===== config.mk =====
export PLATFORM = asap7
export DESIGN_NAME = star_scan_scheduler
export DESIGN_NICKNAME = d
export VERILOG_FILES = /design/src/rtl/star_pkg.sv /design/src/rtl/star_table.sv /design/src/rtl/star_scan_scheduler.sv
export SDC_FILE = /design/constraint.sdc
export NUM_CORES = 1
export LEC_CHECK = 0
export ABC_AREA = 1
export ABC_CLOCK_PERIOD_IN_PS = 1300
export BUFFER_PORTS_ARGS = -buffer_cell BUFx2_ASAP7_75t_R
export CORE_UTILIZATION = 40
export CORNER = TC
export CTS_CLUSTER_SIZE = 40
export DETAILED_ROUTE_END_ITERATION = 8
export GPL_ROUTABILITY_DRIVEN = 0
export MAX_ROUTING_LAYER = M5
export PLACE_DENSITY = 0.57
export SYNTH_ARGS = -nofsm -noshare
export SYNTH_HDL_FRONTEND = slang
export SYNTH_HIERARCHICAL = 1
export SYNTH_MINIMUM_KEEP_SIZE = 0
export SYNTH_SLANG_ARGS = --single-unit

===== constraint.sdc =====
# times in ps, capacitances in fF
create_clock -name clk -period 1300 [get_ports clk]
set_input_delay 260 -clock clk [delete_from_list [all_inputs] [get_ports clk]]
set_output_delay 260 -clock clk [all_outputs]
set_load 2 [all_outputs]

===== src/rtl/star_pkg.sv =====
// Shared types and defaults for the star-finding scan scheduler.
package star_pkg;

    localparam int unsigned X_RES_DEF     = 60;
    localparam int unsigned Y_RES_DEF     = 60;
    localparam int unsigned THRESHOLD_DEF = 0;
    localparam int unsigned XSZ_DEF       = 6;
    localparam int unsigned YSZ_DEF       = 6;

    typedef enum logic [2:0] {
        StIdle,
        StFetch,
        StCheck,
        StLaunch,
        StWaitDone,
        StRecord,
        StDone
    } state_t;

    // One measured star: launch column, vertical extent and rightmost column.
    typedef struct packed {
        logic [XSZ_DEF-1:0] x;
        logic [YSZ_DEF-1:0] top;
        logic [YSZ_DEF-1:0] bottom;
        logic [XSZ_DEF-1:0] right;
    } star_rec_t;

endpackage


===== src/rtl/star_table.sv =====
// Star table: MAX_STARS registered entries with valid bits, one write port,
// one combinational read port and parallel box-exclusion comparators.
module star_table
    import star_pkg::*;
#(
    parameter int unsigned MAX_STARS = 8
) (
    input  logic                         clk,
    input  logic                         resetn,
    input  logic                         clear,
    input  logic                         we,
    input  logic [$clog2(MAX_STARS)-1:0] wr_idx,
    input  star_rec_t                    wr_data,
    input  logic [XSZ_DEF-1:0]           q_x,
    input  logic [YSZ_DEF-1:0]           q_y,
    output logic                         hit,
    input  logic [$clog2(MAX_STARS)-1:0] rd_idx,
    output star_rec_t                    rd_data
);

    star_rec_t              entries_q [MAX_STARS];
    logic [MAX_STARS-1:0]   valid_q;

    // Entry storage; clear invalidates every entry at the start of a scan.
    always_ff @(posedge clk or negedge resetn) begin
        if (!resetn) begin
            valid_q <= '0;
            for (int i = 0; i < MAX_STARS; i++) begin
                entries_q[i] <= '0;
            end
        end else if (clear) begin
            valid_q <= '0;
        end else if (we) begin
            entries_q[wr_idx] <= wr_data;
            valid_q[wr_idx]   <= 1'b1;
        end
    end

    // Query pixel is covered when it falls inside any valid entry's box.
    always_comb begin
        hit = 1'b0;
        for (int i = 0; i < MAX_STARS; i++) begin
            if (valid_q[i] &&
                (q_x >= entries_q[i].x)   && (q_x <= entries_q[i].right) &&
                (q_y >= entries_q[i].top) && (q_y <= entries_q[i].bottom)) begin
                hit = 1'b1;
            end
        end
    end

    assign rd_data = entries_q[rd_idx];

endmodule


===== src/rtl/star_scan_scheduler.sv =====
// Raster-scan sequencer: walks the image ROM, launches the measurement engine
// on uncovered bright pixels and records each star's box in star_table.
// Optional feature: define STAR_SCAN_TIMEOUT_EN to add a WAIT_DONE watchdog
// with a sticky meas_timeout output.
module star_scan_scheduler
    import star_pkg::*;
#(
    parameter int unsigned X_RES     = X_RES_DEF,
    parameter int unsigned Y_RES     = Y_RES_DEF,
    // XSZ/YSZ must match the star_rec_t field widths in star_pkg.
    parameter int unsigned XSZ       = XSZ_DEF,
    parameter int unsigned YSZ       = YSZ_DEF,
    parameter int unsigned ADDR_SZ   = 12,
    parameter int unsigned COL_SZ    = 3,
    parameter int unsigned THRESHOLD = THRESHOLD_DEF,
    parameter int unsigned MAX_STARS = 8
`ifdef STAR_SCAN_TIMEOUT_EN
    ,
    parameter int unsigned TIMEOUT_CYC = 4095
`endif
) (
    input  logic                           clk,
    input  logic                           resetn,
    input  logic                           start,
    output logic [ADDR_SZ-1:0]             pix_addr,
    input  logic [COL_SZ-1:0]              pix_val,
    output logic                           star_found,
    output logic [XSZ-1:0]                 star_x,
    output logic [YSZ-1:0]                 star_y,
    input  logic                           meas_done,
    input  logic [YSZ-1:0]                 meas_top,
    input  logic [YSZ-1:0]                 meas_bottom,
    input  logic [XSZ-1:0]                 meas_right,
    output logic                           busy,
    output logic                           scan_done,
    output logic [$clog2(MAX_STARS+1)-1:0] star_count,
    output logic                           overflow,
    input  logic [$clog2(MAX_STARS)-1:0]   rd_idx,
    output logic [XSZ-1:0]                 rd_x,
    output logic [YSZ-1:0]                 rd_top,
    output logic [YSZ-1:0]                 rd_bottom,
`ifdef STAR_SCAN_TIMEOUT_EN
    output logic                           meas_timeout,
`endif
    output logic [XSZ-1:0]                 rd_right
);

    localparam int unsigned CNT_W = $clog2(MAX_STARS + 1);
    localparam int unsigned IDX_W = $clog2(MAX_STARS);

    state_t             state_q, state_d;
    logic [XSZ-1:0]     x_q, star_x_q, right_q;
    logic [YSZ-1:0]     y_q, star_y_q, top_q, bottom_q;
    logic [ADDR_SZ-1:0] addr_q;
    logic [CNT_W-1:0]   count_q;
    logic               overflow_q;

    logic               do_clear, do_advance, do_launch, do_latch, do_record, do_ovf;
    logic               do_tmo;
    logic               tbl_hit, last_px, candidate;
    star_rec_t          wr_rec, rd_rec;

`ifdef STAR_SCAN_TIMEOUT_EN
    localparam int unsigned TMO_W = $clog2(TIMEOUT_CYC);
    logic [TMO_W-1:0]   tmo_cnt_q;
    logic               tmo_q;
    logic               tmo_hit;

    assign tmo_hit = (state_q == StWaitDone) && (tmo_cnt_q == TMO_W'(TIMEOUT_CYC - 1));
`endif

    assign last_px   = (x_q == XSZ'(X_RES - 1)) && (y_q == YSZ'(Y_RES - 1));
    assign candidate = (pix_val != COL_SZ'(THRESHOLD)) && !tbl_hit;
    assign wr_rec    = '{x: star_x_q, top: top_q, bottom: bottom_q, right: right_q};

    star_table #(
        .MAX_STARS (MAX_STARS)
    ) u_table (
        .clk     (clk),
        .resetn  (resetn),
        .clear   (do_clear),
        .we      (do_record),
        .wr_idx  (count_q[IDX_W-1:0]),
        .wr_data (wr_rec),
        .q_x     (x_q),
        .q_y     (y_q),
        .hit     (tbl_hit),
        .rd_idx  (rd_idx),
        .rd_data (rd_rec)
    );

    // State register.
    always_ff @(posedge clk or negedge resetn) begin
        if (!resetn) begin
            state_q <= StIdle;
        end else begin
            state_q <= state_d;
        end
    end

    // Next-state logic and datapath control strobes.
    always_comb begin
        state_d    = state_q;
        do_clear   = 1'b0;
        do_advance = 1'b0;
        do_launch  = 1'b0;
        do_latch   = 1'b0;
        do_record  = 1'b0;
        do_ovf     = 1'b0;
        do_tmo     = 1'b0;
        unique case (state_q)
            StIdle: begin
                if (start) begin
                    do_clear = 1'b1;
                    state_d  = StFetch;
                end
            end
            StFetch: state_d = StCheck;
            StCheck: begin
                if (candidate) begin
                    do_launch = 1'b1;
                    state_d   = StLaunch;
                end else if (last_px) begin
                    state_d = StDone;
                end else begin
                    do_advance = 1'b1;
                    state_d    = StFetch;
                end
            end
            StLaunch: state_d = StWaitDone;
            StWaitDone: begin
                if (meas_done) begin
                    do_latch = 1'b1;
                    state_d  = StRecord;
                end
`ifdef STAR_SCAN_TIMEOUT_EN
                else if (tmo_hit) begin
                    // Give up on this star and resume at the next pixel.
                    do_tmo = 1'b1;
                    if (last_px) begin
                        state_d = StDone;
                    end else begin
                        do_advance = 1'b1;
                        state_d    = StFetch;
                    end
                end
`endif
            end
            StRecord: begin
                do_record = 1'b1;
                if ((count_q == CNT_W'(MAX_STARS - 1)) && !last_px) begin
                    do_ovf  = 1'b1;
                    state_d = StDone;
                end else if (last_px) begin
                    state_d = StDone;
                end else begin
                    do_advance = 1'b1;
                    state_d    = StFetch;
                end
            end
            StDone: state_d = StIdle;
            default: state_d = StIdle;
        endcase
    end

    // Scan position, linear ROM address, launch coordinates and results.
    always_ff @(posedge clk or negedge resetn) begin
        if (!resetn) begin
            x_q        <= '0;
            y_q        <= '0;
            addr_q     <= '0;
            star_x_q   <= '0;
            star_y_q   <= '0;
            top_q      <= '0;
            bottom_q   <= '0;
            right_q    <= '0;
            count_q    <= '0;
            overflow_q <= 1'b0;
        end else begin
            if (do_clear) begin
                x_q        <= '0;
                y_q        <= '0;
                addr_q     <= '0;
                count_q    <= '0;
                overflow_q <= 1'b0;
            end
            if (do_advance) begin
                if (x_q == XSZ'(X_RES - 1)) begin
                    x_q <= '0;
                    y_q <= y_q + YSZ'(1);
                end else begin
                    x_q <= x_q + XSZ'(1);
                end
                addr_q <= addr_q + ADDR_SZ'(1);
            end
            if (do_launch) begin
                star_x_q <= x_q;
                star_y_q <= y_q;
            end
            if (do_latch) begin
                top_q    <= meas_top;
                bottom_q <= meas_bottom;
                right_q  <= meas_right;
            end
            if (do_record) begin
                count_q <= count_q + CNT_W'(1);
            end
            if (do_ovf) begin
                overflow_q <= 1'b1;
            end
        end
    end

`ifdef STAR_SCAN_TIMEOUT_EN
    // Watchdog: counts WAIT_DONE cycles, sticky flag cleared on start.
    always_ff @(posedge clk or negedge resetn) begin
        if (!resetn) begin
            tmo_cnt_q <= '0;
            tmo_q     <= 1'b0;
        end else begin
            if (state_q == StWaitDone) begin
                tmo_cnt_q <= tmo_cnt_q + TMO_W'(1);
            end else begin
                tmo_cnt_q <= '0;
            end
            if (do_clear) begin
                tmo_q <= 1'b0;
            end else if (do_tmo) begin
                tmo_q <= 1'b1;
            end
        end
    end

    assign meas_timeout = tmo_q;
`endif

    assign pix_addr   = addr_q;
    assign star_found = (state_q == StLaunch);
    assign star_x     = star_x_q;
    assign star_y     = star_y_q;
    assign busy       = (state_q != StIdle) && (state_q != StDone);
    assign scan_done  = (state_q == StDone);
    assign star_count = count_q;
    assign overflow   = overflow_q;
    assign rd_x       = rd_rec.x;
    assign rd_top     = rd_rec.top;
    assign rd_bottom  = rd_rec.bottom;
    assign rd_right   = rd_rec.right;

endmodule


Yosys cells after proc, flatten, opt, wreduce, memory -nomap -nowiden:

Index checks and enable logic that the tools add are counted.

* logic and storage cells: 198
* flip-flop bits (word level): 262
* bits of input ports: 28

* reduce and logical (&&, ||, !) cells: 48
* magnitude comparators: 37
* equal/unequal tests: 12
* bitwise gates (word level): 4
* $add $sub $neg: 4
* multiplexer cells: 49

Operators by type and width (number)
* bitwise mux 192 bit: 1
* >= comparator 6 bit: 16
* less-or-equal comparator 6 bit: 16
* binary-select mux 24 bit (select 3 bit): 1
* demux 24 bit (select 3 bit): 1
* two-way mux 24 bit: 3
* logical AND 1 bit: 38
* two-way mux 6 bit: 6
* two-way mux 12 bit: 2
* two-way mux 1 bit: 23
* one-hot mux 3 bit (6 select lines): 1
* two-way mux 8 bit: 2
* two-way mux 3 bit: 5
* adder 12 x 1 -> 12 bit, second input constant: 1
* adder 6 x 1 -> 6 bit, second input constant: 2
* == test 6 bit, second input constant: 2
* == test 3 bit, second input constant: 3
* >= comparator 4 bit, second input constant: 2
* two-way mux 4 bit: 2
* NOT 3 -> 4 bit: 2
* bitwise OR 8 bit: 1
* == test 3 x 2 -> 1 bit, second input constant: 2
* nonzero test 2 bit: 3
* nonzero test 3 bit: 2
* other kinds (14): 17

Depth between registers and ports, before layout:

Gate-level depths: netlist of the first run.

* depth after elaboration: 18
* depth in mapped cells: 20
* gate-level depth less buffers: 17

Hierarchy:

Netlist of the first run, hierarchy kept.

Modules (own cells, without submodules)
* star_table: instances 1, cells an instance 1456, area an instance 196.407 µm²
* star_scan_scheduler: instances 1, cells an instance 379, area an instance 52.342 µm²

Worst setup path before layout of the first run:

No wires, ideal clock.

* path type: input port to output port
* start: input rd_idx[0]
* end: output rd_x[3]
* buffers on the path: 3
* arrival time: 423.9 ps
* stages: 7
* path slack: 616.1 ps
* path through: BUFx2 -> INVx1 -> BUFx3 -> BUFx2 -> AO21x1 -> AO21x1 -> NAND2x1

* word-level cells in the longest chain between the ends: 4

RTL lines
* start: declaration: line star_scan_scheduler.sv:38 `input logic [$clog2(MAX_STARS)-1:0] rd_idx,`
* NOT 3 -> 4 bit (implied by the code): line star_table.sv:51 `assign rd_data = entries_q[rd_idx];`
* binary-select mux 24 bit (select 3 bit): line star_table.sv:51
* two-way mux 24 bit (implied by the code) (2 in a row): line star_table.sv:51
* end: declaration: line star_scan_scheduler.sv:39 `output logic [XSZ-1:0] rd_x,`

Every way passes these cells. The select of a mux whose other input is x is not followed.

Final worst setup path of the first run:

* start: input rd_idx[0]
* end: output rd_top[4]

* word-level cells in the longest chain between the ends: 4

RTL lines
* NOT 3 -> 4 bit (implied by the code): line star_table.sv:51
* binary-select mux 24 bit (select 3 bit): line star_table.sv:51
* two-way mux 24 bit (implied by the code) (2 in a row): line star_table.sv:51
* end: declaration: line star_scan_scheduler.sv:40 `output logic [YSZ-1:0] rd_top,`

Every way passes these cells. The select of a mux whose other input is x is not followed.

==> results of run 1 <==
worst max path at each step:
stage,from,endpoint,slack (ps)
after detailed placement,rd_idx[0],rd_top[4],393
after CTS,rd_idx[0],rd_top[4],392
final,rd_idx[0],rd_top[4],383
after global routing,rd_idx[0],rd_x[1],371
after floorplan,rd_idx[0],rd_x[3],616
after global placement,rd_idx[0],rd_top[4],398
power breakdown:
part           internal, mW  leakage, nW  total [mW]  switching [mW]
clock                 0.107         10.9       0.201          0.0941
combinational         0.118          141       0.268           0.150
sequential            0.284         49.1       0.353          0.0685
per-layer routing:
layer / up-vias / GRT usage / share of wire
M7: - / - / 0
M1: 6412 / - / -
M3: 924 / 0.211 / 0.50
M5: 0 / 0.0114 / 0.015
M4: 80 / 0.0163 / 0.077
M6: 0 / - / 0
M2: 10300 / 0.258 / 0.41
critical path: stages:
cell and delay [ps]:
BUFx2 74, INVx3 68, BUFx3 84, AO21x1 46
AO21x1 22, AO21x1 25, OAI21x1 10, BUFx2 29
layout make-up:
class / count / area [µm²] / share of cell area
clock inverters: 8 / 0.773 / 0.00289
repair buffers: 104 / 8.05 / 0.0300
multi-input cells: 1313 / 131 / 0.487
inverters: 131 / 5.92 / 0.0221
flip-flops and latches: 262 / 99.3 / 0.371
tie cells: 262 / 11.5 / 0.0428
well taps: 184 / 5.37 / 0.0200
clock buffers: 24 / 6.43 / 0.0240
Yosys cell counts:
| master | count |
|---|---|
| OA21x2 | 18 |
| XNOR2x2 | 8 |
| AND3x1 | 37 |
| INVx2 | 7 |
| NOR2x1 | 290 |
| NAND2x2 | 16 |
| NOR2x2 | 6 |
| AOI211x1 | 3 |
| OA211x2 | 2 |
| AO21x1 | 485 |
| XOR2x2 | 23 |
| AO22x1 | 18 |
| AO221x1 | 2 |
| MAJx2 | 14 |
| INVx1 | 122 |
| BUFx12f | 5 |
| BUFx3 | 31 |
| AND3x2 | 4 |
| AND2x4 | 1 |
| NAND2x1 | 110 |
| DFFASRHQNx1 | 262 |
| OR2x2 | 14 |
| OA22x2 | 15 |
| OAI21x1 | 76 |
| BUFx4f | 7 |
| AND2x2 | 31 |
| OR4x1 | 1 |
| NAND3x1 | 12 |
| BUFx2 | 57 |
| AO32x1 | 2 |
| AOI22x1 | 27 |
| NAND3x2 | 2 |
| XNOR2x1 | 3 |
| INVx3 | 2 |
| NOR3x1 | 7 |
| TIEHIx1 | 2 |
| OAI22x1 | 26 |
| AOI21x1 | 54 |
| BUFx6f | 27 |
| AND4x1 | 1 |
| OR3x1 | 5 |
through the flow:
| step | total power, mW | cells | setup slack, ps |
|---|---|---|---|
| after floorplan | 0.579 | 2095 | 616 |
| after global placement | 0.622 | 2256 | 398 |
| after detailed placement | 0.624 | 2256 | 393 |
| after CTS | 0.823 | 2288 | 392 |
| after global routing | 0.848 | 2288 | 371 |
| final | 0.822 | 2288 | 383 |
state kept, by name (all words and copies together) (netlist names):
register	flops
u_table/entries_q	192
u_table/valid_q	8
right_q	6
top_q	6
pix_addr	12
star_x	6
star_count	4
bottom_q	6
x_q	6
state_q	3
overflow	1
y_q	6
star_y	6
cell families after synthesis:
family	Yosys count
AO/OA/AOI/OAI	728
AND/OR/NAND/NOR	537
flip-flops	262
buffers and inverters	258
XOR/XNOR	34
adder cells (fa/ha/maj)	14
other	2
==> key figures, run 1 <==
Drt
  – Remaining antenna violation count: 0
  – M4 WL: ~480 µm
  – DRC errors left: 0
  – Initial DRC count: 433
  – Pre-Repair DR Iteration Count: 4
  – M2 WL: about 2600 µm
  – M3 wire length: roughly 3100 µm
  – Routed wire length: about 6300 µm
  – Via-to-Cell Ratio: 7.76
  – Vias post-DR: between 15k and 20k
  – Wire length per cell: 2.75 µm

Global route
  – Total gr overflow: 0
  – Vias in the first global route: 15.5k
  – First-pass GRT wire length: approximately 9400 µm
  – Largest net degree at the start of global routing: 105
  – Tot GR Track Use: 0.133

Timing
  – Slew Limit Fails: 0
  – Unrepaired setup endpoints after global routing: no
  – Final setup viols: 0
  – Max Clk Rate: approximately 1100 MHz
  – Worst hold slack: 56.5 ps
  – Final Critical Period: ~900 ps
  – Final Hold Fails: 0
  – Relative slew margins: 0.159
  – Period utilization: 0.705
  – Worst Tran Pin Value: 269 ps
  – Layout Skew: 8.88 ps
  – TNS Setup: 0 ps

Die
  – Die ar.: a little over 700 µm²
  – Core ar.: about 620 µm²
  – Die span in x: roughly 27 µm
  – Die height: between 20 and 30 µm
  – Ports: 84
  – Initial Utilization: 0.402
  – Row Count: between 90 and 100

CTS
  – CTS tree: done
  – CTS HTree Levels: 1
  – Clock root buffer: BUFx8
  – # hold bufs at CTS: 0
  – Post-cts resize count: 0
  – CTS Buffer Depth: 3
  – Postcts setup bufs: 0
  – CTS Sinks: 262
  – Clock transition at path regs: approximately 16 ps
  – Worst-Skew Late Latency: ~90 ps
  – CTS Buf Count: 18

Job
  – Max-capacitance violation count: 0

Final layout
  – Commonest non-fill, non-tap cell in the layout: AO21x1
  – Nets: ~2.1k
  – Share of layout cells above drive strength 1: 0.143
  – Cell area after layout: 268 µm²
  – Most frequent cells in the layout: AO21x1 (485), NOR2x1 (290), DFFASRHQNx1 (262), TIEHIx1 (262), INVx1 (121)
  – Antenna diodes: 0
  – Area grow syn2layout: 7.67%
  – Fill cell count: approximately 3.2k
  – Fin util: 0.433

Power and ir drop
  – Worst ir drop on vdd: ~0.0011 V
  – Static Leak: 201 nW
  – P per Cell Area: approximately 3100 nW/µm²

Logic synthesis
  – Register area share after synthesis: 0.399
  – Post-synth top area cell: DFFASRHQNx1
  – Combinational family with the most area after synthesis: compound AO/OA/AOI/OAI gates
  – Unique masters post-synth: 41
  – Synthesis-stage register bit count: 262
  – XOR/XNOR Fraction of Synth Area: 0.0221
  – Post-synthesis simple-gate area fraction: 0.202
  – Adder-cell share of the synthesized area: 0.00739
  – Synthesized area: 249 µm²
  – Cells after synthesis: 1835
  – Area share of the largest cell type after synthesis: 0.399
  – YS warnings: 33
  – Area contributors post-synth: DFFASRHQNx1 (40%), AO21x1 (17%), NOR2x1 (10%), NAND2x1 (3.9%), OAI21x1 (3.6%)
  – Mean post-synth cell area: 0.136 µm²
  – Compound-gate portion of the synthesized area: 0.293

Place
  – IO Port Bufs: between 80 and 90
  – Placed Area: about 260 µm²
  – Hpwl dp: around 4100 µm

Hold path
  – Hold Path Depth: 1
  – HP Start: pix_addr[3]$_DFFE_PN0P_
  – Worst Hold Class: reg2reg
  – Worst Hold Endpoint: pix_addr[3]$_DFFE_PN0P_

Critical path
  – WP data arrival: 657 ps
  – CP Max Fanout: 67
  – Reg2Reg Setup Slack: 656 ps
  – R2R Path End: y_q[5]$_DFF_PN0_
  – Worst setup path class: in2out
  – Crit path required time: 1040 ps
  – Reg-to-Reg Start: y_q[5]$_DFF_PN0_
  – CP Launch Type: input pin
  – CP endpoint kind: output pin
  – R2r worst-path depth: 15

Outcome
  – Outcome: completed
No activity file was read; power rests on OpenSTA's default activity.
==> run 2: changes to the inputs <==
ABC_CLOCK_PERIOD_IN_PS = 830   (was 1300)
PLACE_DENSITY = 0.59   (was 0.57)
clock period = 830 ps   (was 1300 ps; I/O delays follow)
==> key figures, run 2 (synthesized netlist as in run 1, its figures left out) <==
Outcome
  – Outcome: completed

Timing
  – Final setup viols: 0 (unchanged)
  – Relative slew margins: 0.125 (-0.0337)
  – Layout Skew: 10.3 ps (+1.47 ps)
  – Worst hold slack: 56.1 ps (-0.475 ps)
  – Setup WS post-layout: 189 ps (-194 ps)
  – Final Hold Fails: 0 (unchanged)
  – TNS Setup: 0 ps (unchanged)
  – Slew Limit Fails: 0 (unchanged)
  – Unrepaired setup endpoints after global routing: no
  – Period utilization: 0.772
  – Worst Tran Pin Value: 280 ps (+10.8 ps)
  – Final Critical Period: between 600 and 700 ps
  – Max Clk Rate: between 1500 and 2000 MHz

Final layout
  – Fill cell count: 3121 (-2.1%)
  – Antenna diodes: 0 (unchanged)
  – Largest register FFs: 192 (unchanged)
  – Storage cell area: 99.3 µm² (unchanged)
  – Area grow syn2layout: 7.65% (about the same)
  – Cell area after layout: 268 µm² (about the same)
  – Most frequent cells in the layout: AO21x1 (485), NOR2x1 (290), DFFASRHQNx1 (262), TIEHIx1 (262), INVx1 (121)
  – Biggest register: u_table/entries_q
  – Area of the multi-input gates: 131 µm² (unchanged)
  – Nets: 2118 (-0.094%)
  – Commonest non-fill, non-tap cell in the layout: AO21x1
  – Share of layout cells above drive strength 1: 0.141 (-0.00122)

Critical path
  – Slowest stage cell, crit path: INVx1
  – Worst setup path class: reg2reg
  – CP endpoint kind: flop
  – Max incr delay on CP: 109 ps (+25 ps)
  – WP data arrival: 706 ps (+49 ps)
  – Worst path most repeated cell: NAND2x1
  – CP Cell Sequence: INVx1, BUFx3, NAND2x1, NAND2x1, NOR3x1, NAND2x1, AOI21x1, NAND3x1, NAND3x1, NOR2x1, NAND2x2, AOI21x1, AOI21x1, NAND2x2, NAND2x2, OR2x2, NAND2x1
  – Crit path max-delay family: simple AND/OR/NAND/NOR gates
  – CP Max Fanout: 22 (-67%)
  – CP Launch Type: flop
  – Crit path required time: 895 ps (-145 ps)
  – WP buf/inv: 2 (-2)

Power and ir drop
  – Worst ir drop on vdd: 0.00169 V (+49%)
  – Psw: 0.475 mW (+52%)
  – Net Sw Frac: 0.372 (-0.00854)
  – Power Total: 1.28 mW (+56%)
  – Sequential share of power: 0.427 (-0.003)
  – Clock Power Share: 0.244 (about the same)
  – Comb power frac: 0.329 (+0.003)
  – Static Leak: 201 nW (about the same)
  – P per Cell Area: 4780 nW/µm² (+56%)
  – P_int: 0.804 mW (+58%)

CTS
  – # hold bufs at CTS: 0 (unchanged)
  – Post-cts resize count: 0 (unchanged)
  – Clock root buffer: BUFx8
  – CTS HTree Levels: 1 (unchanged)
  – CTS Buf Count: 17 (-1)
  – Postcts setup bufs: 0 (unchanged)
  – CTS Buffer Depth: 3 (unchanged)
  – Clock transition at path regs: 16 ps (about the same)
  – CTS tree: done
  – Worst-Skew Late Latency: 89 ps (about the same)
  – CTS Sinks: 262 (unchanged)

Die
  – Die span in x: 26.9 µm (unchanged)
  – Initial Utilization: 0.402 (unchanged)
  – Die height: 26.9 µm (unchanged)
  – Die ar.: 726 µm² (unchanged)
  – Row Count: 92 (unchanged)
  – Core ar.: 618 µm² (unchanged)
  – Ports: 84 (unchanged)

Drt
  – Pre-Repair DR Iteration Count: 4 (unchanged)
  – Wire length per cell: 2.70 µm (-1.9%)
  – Routed wire length: 6160 µm (-2.0%)
  – Via-to-Cell Ratio: 7.80 (+0.58%)
  – DRC errors left: 0 (unchanged)
  – Vias post-DR: 17.8k (+0.45%)
  – Remaining antenna violation count: 0 (unchanged)
  – Initial DRC count: 413 (-4.6%)

Job
  – Max-capacitance violation count: 0 (unchanged)

Place
  – Place WS: 197 ps (-196 ps)
  – Hpwl dp: 4080 µm (-1.4%)
  – IO Port Bufs: 83 (unchanged)
  – Placed Area: 261 µm² (about the same)

Hold path
  – Worst Hold Class: reg2reg

Global route
  – Tot GR Track Use: 0.131 (-0.00222)
  – Largest net degree at the start of global routing: 104 (-0.95%)
  – Vias in the first global route: 15.7k (+0.95%)
  – First-pass GRT wire length: 9250 µm (-1.2%)
  – Total gr overflow: 0 (unchanged)
-- run 2: final cells by class --
class / count / share of cell area
Sequential cell: 262 / 0.371
Clock inverter: 2 / 0.000871
Timing Repair Buffer: 103 / 0.0302
Inverter: 131 / 0.0221
Multi-Input combinational cell: 1313 / 0.487
Tap cell: 184 / 0.0200
Clock buffer: 28 / 0.0257
Tie cell: 262 / 0.0428
-- run 2: power by group through the flow --
stage               Combinational, mW  Clock [mW]  Sequential [mW]
floorplan                       0.370           0            0.536
global placement                0.416           0            0.552
detailed placement              0.420           0            0.552
CTS                             0.421       0.315            0.545
global route                    0.443       0.326            0.552
finish                          0.421       0.312            0.546
-- run 2: per-stage QoR --
stage,utilization,instances
after floorplan,-,2095
after CTS,0.433,2285
after global placement,0.422,2255
after global routing,0.433,2285
final,0.433,2285
after detailed placement,0.422,2255
-- run 2: worst paths after layout --
check,cells past startpoint,slack [ps],startpoint,to
hold reg to reg,1,56,pix_addr[3]$_DFFE_PN0P_,pix_addr[3]$_DFFE_PN0P_
min in group asynchronous,1,83,resetn,star_y[0]$_DFFE_PN0P_
setup reg to reg,17,189,x_q[4]$_DFFE_PN0P_,y_q[5]$_DFF_PN0_
hold / removal,1,56,pix_addr[3]$_DFFE_PN0P_,pix_addr[3]$_DFFE_PN0P_
max in group asynchronous,2,591,resetn,u_table/entries_q[25]$_DFFE_PN0P_
setup / recovery,17,189,x_q[4]$_DFFE_PN0P_,y_q[5]$_DFF_PN0_
-- run 2: routing by layer --
metal | routed length (µm) | track usage | up-vias
M1 | - | - | 6409
M2 | 2490 | 0.252 | 10300
M3 | 3090 | 0.209 | 980
M4 | 486 | 0.0138 | 94
M5 | 99 | 0.0138 | 0
M6 | 0 | - | 0
M7 | 0 | - | -
==> run 3: changes to the inputs <==
ABC_AREA = 0   (was 1)
ABC_CLOCK_PERIOD_IN_PS = 540   (was 830)
clock period = 540 ps   (was 830 ps; I/O delays follow)
==> key figures, run 3 <==
CTS
  – Postcts setup bufs: 0 (unchanged)
  – CTS Buf Count: 17 (unchanged)
  – CTS tree: done
  – CTS Buffer Depth: 3 (unchanged)
  – Post-cts resize count: 0 (unchanged)
  – CTS HTree Levels: 1 (unchanged)
  – CTS Sinks: 262 (unchanged)
  – Clock root buffer: BUFx8
  – # hold bufs at CTS: 0 (unchanged)
  – Worst-Skew Late Latency: 88 ps (-2 ps)
  – Clock transition at path regs: 17 ps (about the same)

Die
  – Core ar.: 583 µm² (-5.8%)
  – Die span in x: 26.3 µm (-2.4%)
  – Die ar.: 691 µm² (-4.8%)
  – Die height: 26.3 µm (-2.4%)
  – Initial Utilization: 0.405 (+0.00250)
  – Ports: 84 (unchanged)
  – Row Count: 89 (-3.3%)

Logic synthesis
  – Area share of the largest cell type after synthesis: 0.421 (+0.0219)
  – Async SR Flop Fraction: 1.00 (unchanged)
  – XOR/XNOR Fraction of Synth Area: 0.00408 (-0.0180)
  – Register area share after synthesis: 0.421 (+0.0219)
  – Post-synth top area cell: DFFASRHQNx1
  – Area contributors post-synth: DFFASRHQNx1 (42%), NAND2x1 (6.9%), AO21x1 (6.8%), OA21x2 (6.2%), OA211x2 (5.0%)
  – Mean post-synth cell area: 0.138 µm² (+1.7%)
  – Combinational family with the most area after synthesis: compound AO/OA/AOI/OAI gates
  – Top cells by count, synth: DFFASRHQNx1 (262), NAND2x1 (185), AO21x1 (184), INVx1 (166), OA21x2 (144)
  – Synthesized area: 236 µm² (-5.2%)
  – Cells after synthesis: 1710 (-6.8%)
  – YS warnings: 33 (unchanged)
  – Top-count cell post-synth: DFFASRHQNx1
  – Compound-gate portion of the synthesized area: 0.282 (-0.0118)
  – Post-synthesis simple-gate area fraction: 0.189 (-0.0126)
  – Top FF cell, synth: DFFASRHQNx1
  – Synthesis-stage register bit count: 262 (unchanged)
  – Unique masters post-synth: 45 (+9.8%)
  – Adder-cell share of the synthesized area: 0.0278 (+0.0204)

Final layout
  – Most frequent cells in the layout: DFFASRHQNx1 (262), TIEHIx1 (262), NAND2x1 (185)
  – Nets: 2053 (-3.1%)
  – Biggest register: u_table/entries_q
  – Share of layout cells above drive strength 1: 0.313 (+0.172)
  – Area grow syn2layout: 11.8%
  – Antenna diodes: 0 (unchanged)
  – Largest register FFs: 192 (unchanged)

Global route
  – Vias in the first global route: 15.4k (-1.5%)
  – First-pass GRT wire length: 9270 µm (+0.22%)
  – M2 Use GR: 0.267 (+0.0159)
  – Gr busiest metal: M2
  – Total gr overflow: 0 (unchanged)
  – GR Util M4: 0.0146 (+0.000712)
  – Tot GR Track Use: 0.137 (+0.00635)
  – M3 Track Usage GR: 0.218 (+0.00946)
  – Largest net degree at the start of global routing: 86 (-17%)

Critical path
  – Reg-to-Reg Start: x_q[1]$_DFFE_PN0P_
  – CP Max Fanout: 19 (-14%)
  – R2r worst-path depth: 15 (-2)
  – CP Cell Sequence: INVx1, BUFx6f, BUFx6f, MAJx2, MAJx2, MAJx2, OA211x2, OA211x2, OR5x1, INVx1, NAND2x1, AO32x2, BUFx3, AND4x1, AO221x1
  – Crit path required time: 619 ps (-276 ps)
  – Slowest stage cell, crit path: DFFASRHQNx1
  – CP endpoint kind: flop
  – Max incr delay on CP: 61 ps (-48 ps)
  – Crit path max-delay family: compound AO/OA/AOI/OAI gates
  – WP buf/inv: 5 (+3)
  – Worst Setup SP: x_q[1]$_DFFE_PN0P_
  – Worst path depth: 15 (-2)
  – R2R Path End: pix_addr[1]$_DFFE_PN0P_
  – Crit path capture: pix_addr[1]$_DFFE_PN0P_
  – CP Launch Type: flop
  – Worst path most repeated cell: MAJx2
  – Reg2Reg Setup Slack: 12 ps (-178 ps)
  – WP data arrival: 607 ps (-98 ps)
  – Worst setup path class: reg2reg

Timing
  – Final Critical Period: 528 ps (-112 ps)
  – TNS Setup: 0 ps (unchanged)
  – Relative slew margins: 0.0838 (-0.0412)
  – Final Hold Fails: 0 (unchanged)
  – Slew Limit Fails: 0 (unchanged)
  – Worst Tran Pin Value: 293 ps (+13.2 ps)
  – Unrepaired setup endpoints after global routing: no
  – Max Clk Rate: 1890 MHz (+21%)
  – Layout Skew: 9.01 ps (-1.34 ps)
  – Final setup viols: 0 (unchanged)
  – Period utilization: 0.978 (+0.206)

Place
  – IO Port Bufs: 83 (unchanged)
  – Hpwl dp: 4240 µm (+3.8%)

Drt
  – Remaining antenna violation count: 0 (unchanged)
  – DRC errors left: 0 (unchanged)
  – Routed wire length: 6260 µm (+1.7%)
  – Wire length per cell: 2.83 µm (+5.0%)
  – Vias post-DR: 18.1k (+1.4%)
  – Initial DRC count: 589 (+43%)
  – Pre-Repair DR Iteration Count: 4 (unchanged)
  – Via-to-Cell Ratio: 8.17 (+4.7%)

Power and ir drop
  – P per Cell Area: 8810 nW/µm² (+84%)
  – Worst ir drop on vdd: 0.00277 V (+64%)
  – Power Total: 2.32 mW (+81%)
  – Static Leak: 202 nW (+0.72%)

Hold path
  – Worst Hold Class: in2async

Job
  – Max-capacitance violation count: 0 (unchanged)

Outcome
  – Outcome: completed
[run 3: cell count changes after synthesis, moves of 36 or more]
cell	before	now
AO21x1	485	184
AOI21x1	54	5
BUFx2	57	103
INVx1	122	166
MAJx2	14	50
NAND2x1	110	185
NOR2x1	290	116
OA211x2	2	101
OA21x2	18	144
OAI21x1	76	34
OR2x2	14	52
OR3x1	5	46
[run 3: report_power, final]
group          internal [mW]  switching (mW)  leakage (nW)
combinational          0.470           0.444           143
sequential             0.758           0.185          48.4
clock                  0.250           0.215          10.3
[run 3: routing by layer]
metal	routed length, µm	up-vias
M1	-	6300
M2	2500	10600
M4	555	87
M3	3130	1071
M6	0	0
M5	78	0
M7	0	-
[run 3: worst min-delay path by stage]
| stage | from | endpoint | slack, ps | cells after the start |
|---|---|---|---|---|
| 3_5_place_dp | u_table/valid_q[1]$_DFFE_PN0P_ | u_table/valid_q[1]$_DFFE_PN0P_ | 57 | 1 |
| 4_1_cts | resetn | right_q[1]$_DFFE_PN0P_ | 22 | 1 |
| 5_1_grt | resetn | right_q[1]$_DFFE_PN0P_ | 17 | 1 |
| 3_3_place_gp | u_table/valid_q[2]$_DFFE_PN0P_ | u_table/valid_q[2]$_DFFE_PN0P_ | 57 | 1 |
| 2_1_floorplan | u_table/valid_q[1]$_DFFE_PN0P_ | u_table/valid_q[1]$_DFFE_PN0P_ | 54 | 1 |
| 6_report | resetn | right_q[1]$_DFFE_PN0P_ | 21 | 1 |
[run 3: layout make-up]
type                       instances  area [µm²]
inverter                         170        7.52
tap                              178        5.19
tie                              262        11.5
multi-input combinational       1152         119
sequential                       262        99.3
clock buffer                      25        6.40
timing repair buffer             160        14.8
fill                            2933         319
clock inverter                     4       0.365
[run 3: cell families after synthesis]
group / Yosys count
compound gates: 594
xor+xnor: 6
fa+ha+maj: 50
buf+inv: 295
flops: 262
other cells: 2
simple gates: 501
[run 3: through the flow]
stage / hold slack [ps] / area [µm²] / util / std cells / setup slack, ps
floorplan: 54.3 / 247 / - / 1970 / 15.6
global placement: 56.7 / 257 / 0.441 / 2183 / 11.0
detailed placement: 56.9 / 257 / 0.441 / 2183 / 7.54
CTS: 21.8 / 264 / 0.452 / 2212 / 3.13
global route: 17.5 / 264 / 0.453 / 2213 / 0.817
finish: 20.7 / 264 / 0.453 / 2213 / 11.8
